### src/rtl/multicycle_ctrl_if.sv
`default_nettype none
// ============================================================================
//  Module      : multicycle_ctrl_if
//  Description : Request/acknowledge handshake between the multi-cycle
//                control FSM and the unified instruction/data memory.
//  Signals     : mem_req  - access request, held until mem_ack
//                mem_we   - write qualifier for mem_req
//                iord     - address select (0 = PC, 1 = ALUOut)
//                mem_ack  - access completion (may coincide with mem_req)
//  Modports    : master (controller side), slave (memory side)
//  Revision    : 1.0 - initial release
// ============================================================================
interface multicycle_ctrl_if;
  logic mem_req;
  logic mem_we;
  logic iord;
  logic mem_ack;

  modport master (
    output mem_req,
    output mem_we,
    output iord,
    input  mem_ack
  );

  modport slave (
    input  mem_req,
    input  mem_we,
    input  iord,
    output mem_ack
  );
endinterface
`default_nettype wire

### src/rtl/multicycle_ctrl.sv
`default_nettype none
// ============================================================================
//  Module      : multicycle_ctrl
//  Description : Main control FSM of the multi-cycle RV32 datapath. Sequences
//                fetch/decode/execute/memory/writeback for lw, sw, R-type and
//                beq, drives all datapath strobes and mux selects, and counts
//                retired instructions.
//  Ports       : clk, rst      - rising-edge clock, synchronous active-high reset
//                mem           - memory handshake (master modport)
//                opcode, zero  - IR[6:0] and ALU zero flag
//                ir_write, pc_write, pc_src, alu_src_a, alu_src_b, alu_op,
//                reg_write, mem_to_reg - datapath controls
//                state_o       - current state encoding
//                instret       - retired-instruction counter
//                illegal_insn  - trap flag
//  Config      : ILLEGAL_TRAP_EN - when defined, unknown opcodes enter a
//                sticky TRAP state; otherwise they retire as NOPs.
//  Revision    : 1.0 - initial release
// ============================================================================
module multicycle_ctrl (
  input  logic               clk,
  input  logic               rst,
  multicycle_ctrl_if.master  mem,
  input  logic [6:0]         opcode,
  input  logic               zero,
  output logic               ir_write,
  output logic               pc_write,
  output logic               pc_src,
  output logic [1:0]         alu_src_a,
  output logic [1:0]         alu_src_b,
  output logic [1:0]         alu_op,
  output logic               reg_write,
  output logic               mem_to_reg,
  output logic [3:0]         state_o,
  output logic [31:0]        instret,
  output logic               illegal_insn
);

  typedef enum logic [3:0] {
    FETCH  = 4'd0,
    DECODE = 4'd1,
    MEMADR = 4'd2,
    MEMRD  = 4'd3,
    MEMWB  = 4'd4,
    MEMWR  = 4'd5,
    EXEC   = 4'd6,
    RWB    = 4'd7,
    BRANCH = 4'd8
`ifdef ILLEGAL_TRAP_EN
    ,TRAP  = 4'd9
`endif
  } state_t;

  localparam logic [6:0] OP_LOAD   = 7'b0000011;
  localparam logic [6:0] OP_STORE  = 7'b0100011;
  localparam logic [6:0] OP_RTYPE  = 7'b0110011;
  localparam logic [6:0] OP_BRANCH = 7'b1100011;

  state_t state, state_nxt;
  logic   retire;

  always_ff @(posedge clk) begin
    if (rst) begin
      state   <= FETCH;
      instret <= 32'd0;
    end else begin
      state <= state_nxt;
      if (retire) instret <= instret + 32'd1;
    end
  end

  always_comb begin
    state_nxt    = state;
    retire       = 1'b0;
    mem.mem_req  = 1'b0;
    mem.mem_we   = 1'b0;
    mem.iord     = 1'b0;
    ir_write     = 1'b0;
    pc_write     = 1'b0;
    pc_src       = 1'b0;
    alu_src_a    = 2'b00;
    alu_src_b    = 2'b00;
    alu_op       = 2'b00;
    reg_write    = 1'b0;
    mem_to_reg   = 1'b0;
    illegal_insn = 1'b0;

    case (state)
      FETCH: begin
        // PC+4 is computed while the instruction is read; both IR and PC
        // load in the ack cycle so a zero-wait fetch takes one cycle.
        mem.mem_req = 1'b1;
        alu_src_b   = 2'b01;
        ir_write    = mem.mem_ack;
        pc_write    = mem.mem_ack;
        if (mem.mem_ack) state_nxt = DECODE;
      end
      DECODE: begin
        // oldPC + imm: branch target parked in ALUOut for BRANCH
        alu_src_a = 2'b01;
        alu_src_b = 2'b10;
        case (opcode)
          OP_LOAD, OP_STORE: state_nxt = MEMADR;
          OP_RTYPE:          state_nxt = EXEC;
          OP_BRANCH:         state_nxt = BRANCH;
          default: begin
`ifdef ILLEGAL_TRAP_EN
            state_nxt = TRAP;
`else
            state_nxt = FETCH;
            retire    = 1'b1;
`endif
          end
        endcase
      end
      MEMADR: begin
        alu_src_a = 2'b10;
        alu_src_b = 2'b10;
        // opcode[5] separates store (0100011) from load (0000011)
        state_nxt = opcode[5] ? MEMWR : MEMRD;
      end
      MEMRD: begin
        mem.mem_req = 1'b1;
        mem.iord    = 1'b1;
        if (mem.mem_ack) state_nxt = MEMWB;
      end
      MEMWB: begin
        reg_write  = 1'b1;
        mem_to_reg = 1'b1;
        state_nxt  = FETCH;
        retire     = 1'b1;
      end
      MEMWR: begin
        mem.mem_req = 1'b1;
        mem.mem_we  = 1'b1;
        mem.iord    = 1'b1;
        if (mem.mem_ack) begin
          state_nxt = FETCH;
          retire    = 1'b1;
        end
      end
      EXEC: begin
        alu_src_a = 2'b10;
        alu_src_b = 2'b00;
        alu_op    = 2'b10;
        state_nxt = RWB;
      end
      RWB: begin
        reg_write = 1'b1;
        state_nxt = FETCH;
        retire    = 1'b1;
      end
      BRANCH: begin
        // regA - regB compare; taken branch loads the target from ALUOut
        alu_src_a = 2'b10;
        alu_op    = 2'b01;
        pc_src    = 1'b1;
        pc_write  = zero;
        state_nxt = FETCH;
        retire    = 1'b1;
      end
`ifdef ILLEGAL_TRAP_EN
      TRAP: begin
        illegal_insn = 1'b1;
        state_nxt    = TRAP;
      end
`endif
      default: state_nxt = FETCH;
    endcase

    // Reset cycle: no side effects reach memory, PC, IR or register file.
    if (rst) begin
      mem.mem_req = 1'b0;
      mem.mem_we  = 1'b0;
      ir_write    = 1'b0;
      pc_write    = 1'b0;
      reg_write   = 1'b0;
    end
  end

  assign state_o = state;

endmodule
`default_nettype wire

### src/flat_wrapper.sv
// flat-port wrapper written by rule: the top's interface ports become plain ports
module multicycle_ctrl_flat 
  (clk, rst, opcode, zero, ir_write, pc_write, pc_src, alu_src_a, alu_src_b, alu_op, reg_write, mem_to_reg, state_o, instret, illegal_insn, mem_mem_req, mem_mem_we, mem_iord, mem_mem_ack);
  multicycle_ctrl_if mem_i ();
  input  logic clk;
  input  logic rst;
  input  logic [6:0] opcode;
  input  logic zero;
  output logic ir_write;
  output logic pc_write;
  output logic pc_src;
  output logic [1:0] alu_src_a;
  output logic [1:0] alu_src_b;
  output logic [1:0] alu_op;
  output logic reg_write;
  output logic mem_to_reg;
  output logic [3:0] state_o;
  output logic [31:0] instret;
  output logic illegal_insn;
  output wire logic [$bits(mem_i.mem_req)-1:0] mem_mem_req;
  output wire logic [$bits(mem_i.mem_we)-1:0] mem_mem_we;
  output wire logic [$bits(mem_i.iord)-1:0] mem_iord;
  input wire logic [$bits(mem_i.mem_ack)-1:0] mem_mem_ack;
  assign mem_mem_req = mem_i.mem_req;
  assign mem_mem_we = mem_i.mem_we;
  assign mem_iord = mem_i.iord;
  assign mem_i.mem_ack = mem_mem_ack;
  multicycle_ctrl u_core (.clk(clk), .rst(rst), .mem(mem_i), .opcode(opcode), .zero(zero), .ir_write(ir_write), .pc_write(pc_write), .pc_src(pc_src), .alu_src_a(alu_src_a), .alu_src_b(alu_src_b), .alu_op(alu_op), .reg_write(reg_write), .mem_to_reg(mem_to_reg), .state_o(state_o), .instret(instret), .illegal_insn(illegal_insn));
endmodule
### config.mk
export PLATFORM = ihp-sg13g2
export DESIGN_NAME = multicycle_ctrl_flat
export DESIGN_NICKNAME = d
export VERILOG_FILES = /design/src/rtl/multicycle_ctrl_if.sv /design/src/rtl/multicycle_ctrl.sv /design/src/flat_wrapper.sv
export SDC_FILE = /design/constraint.sdc
export NUM_CORES = 1
export LEC_CHECK = 0
export BUFFER_PORTS_ARGS = -buffer_cell sg13g2_buf_2
export CORE_MARGIN = 18
export CORE_UTILIZATION = 49
export DETAILED_ROUTE_END_ITERATION = 8
export PLACE_DENSITY = 0.77
export SETUP_SLACK_MARGIN = 0.15
export SYNTH_ARGS = -nofsm -noshare
export SYNTH_HDL_FRONTEND = slang
export SYNTH_SLANG_ARGS = --single-unit
### constraint.sdc
create_clock -name clk -period 1.3 [get_ports clk]
set_input_delay 0.13 -clock clk [delete_from_list [all_inputs] [get_ports clk]]
set_output_delay 0.13 -clock clk [all_outputs]
set_load 0.02 [all_outputs]
==> metrics.md, run 1 <==
| Metric | Value |
|---|---|
| Status | `finished clean` |
| Worst EP required | `1400 ps` |
| Setup ws final | `46.9 ps` |
| Overall die width | `129 um` |
| Hold Vio Cnt, Final | `0` |
| Core Area | `0.00836 sq mm` |
| Leakage | `186 nW` |
| Cell Pwr Density | `380 mW/mm^2` |
| Synth top area share | `42.0%` |
| Cells after Synth | `289` |
| CP arrival | `1350 ps` |
| Mean area per synthesized cell | `14.5 sq um` |
| Crit start category | `flip-flop` |
| Largest cells by area after synthesis | `dfrbpq_1, o21ai_1, nor2_1` |
| Tap cell count | `0` |
| Sequential fraction of the synthesis area | `42.0%` |
| Most frequent cells in the layout | `buf_2, buf_1, tiehi` |
| Mux cell area share after synthesis | `3.46%` |
| RSZ-0062 raised after global routing | `yes` |
| Area leader, netlist | `dfrbpq_1` |
| Num Clock Sinks | `36` |
| WL Metal2 | `5.45 mm` |
| Worst hold slack | `93.6 ps` |
| Seq cells post-synth | `36` |
| Number of global-route vias before repair | `2484` |
| Clock Skews | `5.64 ps` |
| Nets@finish | `463` |
| Antenna violations before repair | `0` |
| Die Height | `129 um` |
| Fin crit share | `96.4%` |
| Initial core utilization | `50.2%` |
| Most common cell after layout, fill and taps aside | `buf_2` |
| Library cells used by synthesis | `30` |
| Largest family of logic cells by synthesized area | `simple AND/OR/NAND/NOR gates` |
| Dpl ws | `-7.00 ps` |
| XOR/XNOR share of the synthesized area | `2.77%` |
| Root Driver | `buf_4` |
| WHS Path Cells | `3` |
| Via-per-instance ratio | `5.42` |
| Iter 0 DRT Violations | `132` |
| Max-cap viol count | `0` |
| Worst slew pin tran | `206 ps` |
| Synthesis-to-layout area growth | `38.7%` |
| Simple-gate share of the synthesized area | `31.8%` |
| Hold Buf Count CTS | `0` |
| Synth Warn # | `1` |
| GR Util All Layers | `7.84%` |
| Cell Area, Synth | `0.00419 sq mm` |
| Clk slew on worst S/H paths | `40 ps` |
| DP Wirelength | `7.14 mm` |
| Finished Cell Area | `0.00582 sq mm` |
| CTS tree | `done` |
| Worst-Skew Late Latency | `220 ps` |
| Length of routed Metal4 wiring | `137 um` |
| Worst setup EP type | `flip-flop` |
| First-pass GRT wire length | `14.5 mm` |
| Detailed Route WL | `9.43 mm` |
| H-Tree Depth | `3` |
| Worst Hold Class | `primary input to flip-flop` |
| Ys flop type | `dfrbpq_1` |
| Finish-stage setup viols | `0` |
| Boundary Pins | `62` |
| Reg-to-reg startpoint | `u_core.instret[4]` |
| Slew margin rel. | `91.8%` |
| RR Endpoint | `u_core.instret[16]` |
| Row cnt | `24` |
| Worst vdd ir | `4.26 mV` |
| Max Fanout on Critical Path | `6` |
| Gr ovfl total | `0` |
| Routed Antenna Nets | `0` |
| Post-DR wirelength/cell | `20.6 um` |
| CTS buffer count | `9` |
| Minimum clock period after layout | `1250 ps` |
| Compound-Gate Fraction of Synth Area | `12.8%` |
| Worst Min Path Start | `opcode[6]` |
| Metal3 WL | `3.84 mm` |
| Worst r2r path cells | `7` |
| Die Area | `0.0165 sq mm` |
| DRT Pass-1 Iters | `4` |
| Max-fanout violation count | `0` |
| ANT cells | `0` |
| Residual DRC | `0` |
| Routability cong. | `0.474` |
| Reg-to-reg slack, setup | `50 ps` |
| Total power | `0.00221 W` |
| Share of layout cells above drive strength 1 | `29.3%` |
| Worst Hold Endpoint | `u_core.state_o[3]` |
| Setup CP Type | `flip-flop to flip-flop` |
| Largest net degree at the start of global routing | `9` |
| Placed cell area | `0.00524 sq mm` |
| Port Buffers | `60` |
| Slew Viols, Final | `0` |
| CTS Buffer Depth | `2` |
| Fmax | `798 MHz` |
| Vias after detailed routing | `2479` |
state kept, by name (all words and copies together) (netlist names):
signal	flops
u_core.instret	32
u_core.state_o	4
area by class of cell:
class	count	area, sq um
Clock buffer	12	152
Fill cell	439	2540
Multi-Input combinational cell	215	2270
Sequential cell	36	1790
Tie cell	37	269
Clock inverter	4	21.8
Inverter	15	81.6
Timing Repair Buffer	138	1230
routing by layer:
metal / vias to the layer above / GRT usage, % / share of wire (%)
Metal4: 0 / 0.0584 / 1.5
Metal2: 1127 / 20.8 / 58
Metal3: 29 / 11.6 / 41
Metal1: 1323 / - / -
Metal5: - / 0 / 0
cell families (layout without fill, tap and decap cells):
| family | count (synthesis) | after routing |
|---|---|---|
| DFF | 36 | 36 |
| xor gates and xnor gates | 8 | 8 |
| muxes | 8 | 8 |
| other | 2 | 37 |
| buffers and inverters | 36 | 169 |
| and+or+nand+nor | 142 | 142 |
| AOI/OAI and AO/OA | 57 | 57 |
power breakdown:
part	total, W	internal (W)	switching [W]
clock network	0.000559	0.000289	0.000271
logic	0.000143	0.0000523	0.0000910
registers	0.00151	0.00150	0.00000426
total	0.00221	0.00184	0.000366
how the worst max path moves through the flow:
stage,start,to,slack (ps),depth (start not counted)
6_report,u_core.instret[4],u_core.instret[16],50,7
4_1_cts,u_core.state_o[0],mem_mem_req,40,7
2_1_floorplan,u_core.instret[13],u_core.instret[24],-40,8
3_5_place_dp,u_core.instret[2],u_core.instret[30],-7,6
5_1_grt,u_core.instret[4],u_core.instret[28],-40,6
3_3_place_gp,u_core.instret[4],u_core.instret[24],20,6
timing repair:
action,in CTS,in global routing
pin swaps,16,30
setup buffers,12,16
resized for setup,14,36
endpoints found under the setup margin,26,43
metrics by stage:
stage | utilization [%] | std cells | TNS (ps)
after floorplan | - | 324 | -214
final | 69.6 | 457 | 0
after global placement | 62.6 | 413 | 0
after global routing | 69.6 | 457 | -234
after CTS | 66.4 | 441 | 0
after detailed placement | 62.6 | 413 | -7.61
critical path: stages, from the launching register on:
cell and delay (ps):
dfrbpq_2 200, nand4_1 180, or3_1 200, nand2b_1 110, a21o_2 180, buf_8 90
or3_1 130, a21oi_1 60
cells in the mapped netlist, types with 3 or more instances:
| cell | number |
|---|---|
| a21o_1 | 5 |
| or3_1 | 9 |
| buf_1 | 9 |
| nor3_1 | 13 |
| buf_2 | 7 |
| inv_1 | 15 |
| dfrbpq_1 | 36 |
| nand2b_1 | 8 |
| nand2_1 | 15 |
| buf_4 | 5 |
| mux2_1 | 8 |
| or2_1 | 3 |
| nor4_1 | 4 |
| and4_1 | 3 |
| a21oi_1 | 24 |
| nand3b_1 | 4 |
| and2_1 | 6 |
| nor2_1 | 33 |
| xnor2_1 | 3 |
| o21ai_1 | 27 |
| xor2_1 | 5 |
| nor2b_1 | 14 |
| or4_1 | 5 |
| nand4_1 | 12 |
| nand3_1 | 10 |
(Power assumes the default switching activity.)
==> run 2, diff against run 1 <==
--- a/config.mk
+++ b/config.mk
@@ -7,9 +7,9 @@
 export LEC_CHECK = 0
 export BUFFER_PORTS_ARGS = -buffer_cell sg13g2_buf_2
 export CORE_MARGIN = 18
-export CORE_UTILIZATION = 49
+export CORE_UTILIZATION = 36
 export DETAILED_ROUTE_END_ITERATION = 8
-export PLACE_DENSITY = 0.77
+export GPL_TIMING_DRIVEN = 1
 export SETUP_SLACK_MARGIN = 0.15
 export SYNTH_ARGS = -nofsm -noshare
 export SYNTH_HDL_FRONTEND = slang
==> run 2 against run 1 <==
  * Sequential share of layout area fell by 2.6 points
  * Sequential power barely moved
  * Register-to-register slack barely moved
  * First-iteration DRC count rose by 11%
  * Via count rose by 0.16%
  * Combinational power rose by 20%
  * Final area rose by 8.9%
  * Flip-flop and latch count did not move
  * Critical endpoint is now u_core.instret[18]
  * Wire length rose by 8.5%
  * Die area rose by 25%
  * Clock skew rose by 2.4 ps
  * Clock power fell by 0.9%
==> metrics.md, run 2 (synthesis gave the netlist of run 1 again) <==
| Metric | Value |
|---|---|
| Combinational fraction of design power | `7.7%` |
| Hold Buf Count CTS | `0` |
| Leakage | `356 nW` |
| Sw power | `0.000378 W` |
| Residual DRC | `0` |
| First-pass GRT wire length | `15.3 mm` |
| Finish-stage setup viols | `0` |
| Largest net degree at the start of global routing | `9` |
| Max Fanout on Critical Path | `5` |
| Worst-Skew Late Latency | `230 ps` |
| ANT cells | `0` |
| Nets@finish | `473` |
| Number of cells after detailed placement | `416` |
| Minimum clock period after layout | `1250 ps` |
| Fin cells | `466` |
| Crit start category | `flip-flop` |
| Clock share of power | `24.8%` |
| Vias after detailed routing | `2483` |
| Slowest CP cell | `dfrbpq_2` |
| Worst r2r path cells | `8` |
| Most frequent cells in the layout | `buf_2, buf_1, tiehi` |
| WHS Path Cells | `3` |
| CP startpoint | `u_core.state_o[0]` |
| Clock Skews | `8.04 ps` |
| Overall die width | `144 um` |
| Antenna violations before repair | `0` |
| RSZ-0062 raised after global routing | `yes` |
| Share of layout cells above drive strength 1 | `32.4%` |
| Crit. path cell count | `8` |
| Slew margin rel. | `90.9%` |
| Worst EP required | `1410 ps` |
| Fin crit share | `96.3%` |
| CTS Buffer Depth | `2` |
| Max-fanout violation count | `0` |
| Cell Pwr Density | `353 mW/mm^2` |
| Worst stage delay on the critical path | `220 ps` |
| Hold Vio Cnt, Final | `0` |
| Die Height | `144 um` |
| Routed Antenna Nets | `0` |
| Post-DR wirelength/cell | `22.0 um` |
| GR Util All Layers | `6.49%` |
| Placed cell area | `0.00527 sq mm` |
| Reg-to-reg startpoint | `u_core.state_o[0]` |
| H-Tree Depth | `3` |
| Gr ovfl total | `0` |
| CTS buffer count | `9` |
| Status | `finished clean` |
| Int Pwr | `0.00186 W` |
| Switching share of power | `16.9%` |
| Filler cell count | `652` |
| Via-per-instance ratio | `5.33` |
| Seq pwr share | `67.5%` |
| DP Wirelength | `7.43 mm` |
| CTS tree | `done` |
| Routability cong. | `0.491` |
| Core Area | `0.0114 sq mm` |
| Finished Cell Area | `0.00633 sq mm` |
| DRT Pass-1 Iters | `4` |
| Port Buffers | `60` |
| Clk slew on worst S/H paths | `50 ps` |
| Worst Hold Class | `primary input to flip-flop` |
| Fmax | `799 MHz` |
| Crit path max-delay family | `compound AO/OA/AOI/OAI gates` |
| Num Clock Sinks | `36` |
| Slew Viols, Final | `0` |
| Worst setup EP type | `flip-flop` |
| Detailed Route WL | `10.2 mm` |
| Iter 0 DRT Violations | `146` |
| Root Driver | `buf_4` |
| Die Area | `0.0207 sq mm` |
| Number of global-route vias before repair | `2497` |
| Row cnt | `28` |
| Most common cell after layout, fill and taps aside | `buf_2` |
| Multi-input gate area | `0.00234 sq mm` |
| Register area | `0.00178 sq mm` |
| Setup CP Type | `flip-flop to flip-flop` |
| Tap cell count | `0` |
| Worst Min Path Start | `opcode[6]` |
| Worst Path Buf+Inv | `2` |
| Max reg flops | `32` |
| Max-cap viol count | `0` |
| Most flops, register | `u_core.instret` |
| Crit-path cells | `or2_1 > nand2b_2 > a21o_1 > a21o_1 > buf_1 > buf_1 > o21ai_1 > a21oi_1` |
| Initial core utilization | `36.9%` |
| Synthesis-to-layout area growth | `51.0%` |
| CP arrival | `1360 ps` |
| Worst vdd ir | `4.68 mV` |
| Worst slew pin tran | `227 ps` |
| Boundary Pins | `62` |
run 2: cell types whose count changed in the layout (fill, tap and decap cells not counted), moves of 5 or more:
cell / before / now
buf_16: 1 / 6
buf_2: 76 / 66
buf_8: 2 / 15
nor2_1: 30 / 25
nor2_2: 3 / 8
run 2: final timing paths:
check | end | slack, ps
hold reg to reg | u_core.state_o[0] | 330
setup reg to reg | u_core.instret[18] | 50
hold / removal | u_core.state_o[3] | 100
setup / recovery | u_core.instret[18] | 50
run 2: area by class of cell:
cell class	count	area share, %
Clock buffer	11	2.29
Clock inverter	4	0.344
Inverter	15	1.52
Multi-Input combinational cell	215	37.0
Sequential cell	36	28.2
Tie cell	37	4.24
Timing Repair Buffer	148	26.4
run 2: power by group through the flow:
| stage | clock (W) | sequential (W) | combinational, W |
|---|---|---|---|
| 2_1_floorplan | 0 | 0.00153 | 0.0000823 |
| 3_3_place_gp | 0 | 0.00153 | 0.000125 |
| 3_5_place_dp | 0 | 0.00153 | 0.000127 |
| 4_1_cts | 0.000568 | 0.00151 | 0.000137 |
| 5_1_grt | 0.000614 | 0.00151 | 0.000189 |
| 6_report | 0.000554 | 0.00151 | 0.000172 |
run 2: tightest hold or removal path: cells and delay by family:
kind / cells / cell delay, ps
buf+inv: 2 / 120
simple gates: 1 / 50
run 2: stage by stage:
stage	setup TNS (ps)	worst slack, ps	hold slack, ps	util, %	total power (W)
floorplan	-214	-38.7	233	-	0.00161
global placement	0	24.7	290	46.3	0.00165
detailed placement	0	4.63	292	46.3	0.00165
CTS	0	34.7	90.0	50.3	0.00221
global route	-692	-69.7	102	55.7	0.00231
finish	0	47.9	103	55.7	0.00223
run 2: timing repair:
item / CTS / global route
setup endpoints to repair: 33 / 43
setup buffers: 21 / 14
resized for setup: 25 / 66
pin swaps: 21 / 22
run 2: routing by layer:
layer | track usage [%] | wire length (um) | vias to the layer above
Metal5 | 0 | 1 | -
Metal4 | 0.0908 | 286 | 2
Metal3 | 9.87 | 4000 | 55
Metal2 | 16.8 | 5940 | 1083
Metal1 | - | - | 1343
==> run 3, diff against run 2 <==
--- a/config.mk
+++ b/config.mk
@@ -5,7 +5,9 @@
 export SDC_FILE = /design/constraint.sdc
 export NUM_CORES = 1
 export LEC_CHECK = 0
+export ABC_AREA = 1
 export BUFFER_PORTS_ARGS = -buffer_cell sg13g2_buf_2
+export CORE_ASPECT_RATIO = 1.75
 export CORE_MARGIN = 18
 export CORE_UTILIZATION = 36
 export DETAILED_ROUTE_END_ITERATION = 8
==> run 3 against run 2 <==
  * The run now ends with negative setup slack unresolved
  * Hold slack improved by 14 ps
  * Via count down 9.0%
  * Final cell count grew 2.6%
  * Synthesized area shrank 12%
  * Global-route usage increased by 0.14 points
  * Critical path type unchanged
  * Wire length shrank 9.7%
  * Clock power increased by 4%
  * Clock skew fell by 2.9 ps
  * Combinational power rose to 5.9 times the previous value
  * Flip-flop and latch count stayed put
  * Die area shrank 7.8%
==> metrics.md, run 3 <==
| Metric | Value |
|---|---|
| Nets@finish | `484` |
| Cells after Synth | `263` |
| Area leader, netlist | `dfrbpq_1` |
| Status | `complete, but fails checks` |
| Number of global-route vias before repair | `2230` |
| Iter 0 DRT Violations | `127` |
| Violated checks | `negative setup slack` |
| Synthesis-to-layout area growth | `58.8%` |
| Worst Path Buf+Inv | `4` |
| Combinational fraction of design power | `31.7%` |
| Worst vdd ir | `8.02 mV` |
| Max Fanout on Critical Path | `3` |
| Grt peak-use layer | `Metal2` |
| Worst Hold Class | `primary input to flip-flop` |
| Clock share of power | `17.8%` |
| DRT Pass-1 Iters | `4` |
| Filler cell count | `592` |
| Worst hold slack | `117 ps` |
| Synth Warn # | `1` |
| Reg-to-reg slack, setup | `-150 ps` |
| Hold Buf Count CTS | `0` |
| First-pass GRT wire length | `13.9 mm` |
| Most flops, register | `u_core.instret` |
| Hold Vio Cnt, Final | `0` |
| Most frequent cell after synthesis | `nor2_1` |
| Sw power | `0.000907 W` |
| Routability cong. | `0.536` |
| Setup ws final | `-150 ps` |
| Mean area per synthesized cell | `14.0 sq um` |
| Reg-to-reg startpoint | `u_core.state_o[2]` |
| Cell Pwr Density | `550 mW/mm^2` |
| RR Endpoint | `u_core.instret[24]` |
| Minimum clock period after layout | `1450 ps` |
| Crit-path cells | `inv_4 > nor2_2 > nand3_1 > o21ai_1 > nor2b_1 > nand2_2 > inv_4 > nor2b_2 > nand2_2 > buf_1 > buf_2 > nor3_2 > and2_1 > nor2_1 > nor3_2` |
| Seq cells post-synth | `36` |
| Setup CP Type | `flip-flop to flip-flop` |
| CTS buffer count | `9` |
| Via-per-instance ratio | `4.73` |
| Fin crit share | `112%` |
| Max-fanout violation count | `0` |
| Die Area | `0.0191 sq mm` |
| GR Util All Layers | `6.63%` |
| Residual DRC | `0` |
| Initial core utilization | `36.7%` |
| Root Driver | `buf_4` |
| Worst stage delay on the critical path | `210 ps` |
| RSZ-0062 raised after global routing | `yes` |
| ANT cells | `0` |
| Boundary Pins | `62` |
| CTS Buffer Depth | `2` |
| Worst Min Path Start | `rst` |
| Die Height | `170 um` |
| Num Clock Sinks | `36` |
| Cell Area, Synth | `0.00368 sq mm` |
| Finish-stage setup viols | `22` |
| Slowest CP cell | `dfrbpq_2` |
| Detailed Route WL | `9.24 mm` |
| Worst setup EP type | `flip-flop` |
| Tap cell count | `0` |
| CP startpoint | `u_core.state_o[2]` |
| Seq pwr share | `50.5%` |
| Antenna violations before repair | `0` |
| WHS Path Cells | `2` |
| Most common cell after layout, fill and taps aside | `buf_1` |
| Sequential fraction of the synthesis area | `47.9%` |
| H-Tree Depth | `3` |
| Max reg flops | `32` |
| Ys flop type | `dfrbpq_1` |
| Core Area | `0.0100 sq mm` |
| Fmax | `690 MHz` |
| Finished Cell Area | `0.00585 sq mm` |
| Crit start category | `flip-flop` |
| Library cells used by synthesis | `28` |
| Largest cells by area after synthesis | `dfrbpq_1, nor2_1, nor3_1` |
| Worst-Skew Late Latency | `220 ps` |
| Clock Skews | `5.16 ps` |
| Worst EP required | `1390 ps` |
| Synth cell count leaders | `nor2_1, dfrbpq_1, inv_1, nor3_1, nand2_1` |
| Metal3 GRT Util | `8.57%` |
| Worst slew pin tran | `231 ps` |
| Most frequent cells in the layout | `buf_1, buf_2, tiehi` |
| Worst r2r path cells | `15` |
| Max-cap viol count | `0` |
| Gr ovfl total | `0` |
| Vias after detailed routing | `2259` |
| Worst Hold Endpoint | `u_core.state_o[1]` |
| DP Wirelength | `6.94 mm` |
| Overall die width | `112 um` |
| CP arrival | `1540 ps` |
| Crit path max-delay family | `simple AND/OR/NAND/NOR gates` |
| Slew Viols, Final | `0` |
| CTS tree | `done` |
| Row cnt | `35` |
| Metal4 Use GR | `0%` |
| Switching share of power | `28.2%` |
| Synth top area share | `47.9%` |
| Slew margin rel. | `90.8%` |
| Clk slew on worst S/H paths | `40 ps` |
| Int Pwr | `0.00231 W` |
| Largest net degree at the start of global routing | `9` |
| Routed Antenna Nets | `0` |
| Grt Metal2 use | `19.2%` |
| Post-DR wirelength/cell | `19.3 um` |
| Port Buffers | `60` |
| Share of layout cells above drive strength 1 | `41.0%` |
| Placed cell area | `0.00501 sq mm` |
| Leakage | `287 nW` |
[run 3: cell types whose count changed after synthesis, sizes merged, moves of 9 or more]
cell / previous run / this run
a21oi: 24 / 10
buf: 21 / 6
inv: 15 / 39
nand2: 15 / 39
nor2: 33 / 46
nor3: 14 / 34
o21ai: 27 / 5
or3: 9 / 0
[run 3: final cells by class]
type | instances | area (sq um) | area share [%]
clock buffer | 12 | 152 | 2.61
clock inverter | 4 | 21.8 | 0.372
inverter | 39 | 258 | 4.40
multi-input combinational | 180 | 1900 | 32.5
sequential | 36 | 1790 | 30.5
tie | 37 | 269 | 4.59
timing repair buffer | 170 | 1460 | 25.0
[run 3: how the worst max path moves through the flow]
stage / depth (start not counted) / slack [ps] / to
after CTS: 15 / -130 / u_core.instret[30]
after global placement: 14 / -120 / u_core.instret[30]
after floorplan: 14 / -230 / u_core.instret[30]
after detailed placement: 14 / -160 / u_core.instret[30]
after global routing: 15 / -300 / u_core.instret[28]
final: 15 / -150 / u_core.instret[24]
[run 3: cell families after synthesis]
family	synth area share (%)
AO/OA/AOI/OAI	4.48
other	0.394
AND/OR/NAND/NOR	38.5
buffers and inverters	7.19
flip-flops	47.9
XOR/XNOR	1.58
[run 3: through the flow]
step	total power [W]	setup slack [ps]	TNS (ps)	utilization (%)	std cells
6_report	0.00322	-150	-2170	58.3	478
4_1_cts	0.00312	-126	-1610	55.0	468
3_3_place_gp	0.00241	-116	-1080	50.0	423
5_1_grt	0.00338	-299	-5650	58.3	478
3_5_place_dp	0.00242	-156	-1320	50.0	423
2_1_floorplan	0.00205	-227	-2460	-	298
[run 3: power by group through the flow]
| stage | sequential (W) | clock [W] | combinational, W |
|---|---|---|---|
| 5_1_grt | 0.00163 | 0.000635 | 0.00112 |
| 3_3_place_gp | 0.00163 | 0 | 0.000773 |
| 2_1_floorplan | 0.00167 | 0 | 0.000382 |
| 4_1_cts | 0.00162 | 0.000590 | 0.000907 |
| 3_5_place_dp | 0.00163 | 0 | 0.000789 |
| 6_report | 0.00162 | 0.000574 | 0.00102 |
[run 3: layer usage]
layer	vias up	wire, um
Metal1	1264	-
Metal2	936	5750
Metal3	59	3160
Metal4	0	324
Metal5	-	0
[run 3: what timing repair did]
item                       CTS  global route
gates resized for setup     29            56
setup endpoints to repair   38            45
setup buffers               29            10
pin swaps                   14            18
[run 3: worst register-to-register path: stages, from the launching register on]
cell and delay, ps:
dfrbpq_2 210, inv_4 30, nor2_2 50, nand3_1 100, o21ai_1 140, nor2b_1 70
nand2_2 80, inv_4 40, nor2b_2 70, nand2_2 70, buf_1 80, buf_2 90
nor3_2 80, and2_1 110, nor2_1 40, nor3_2 60
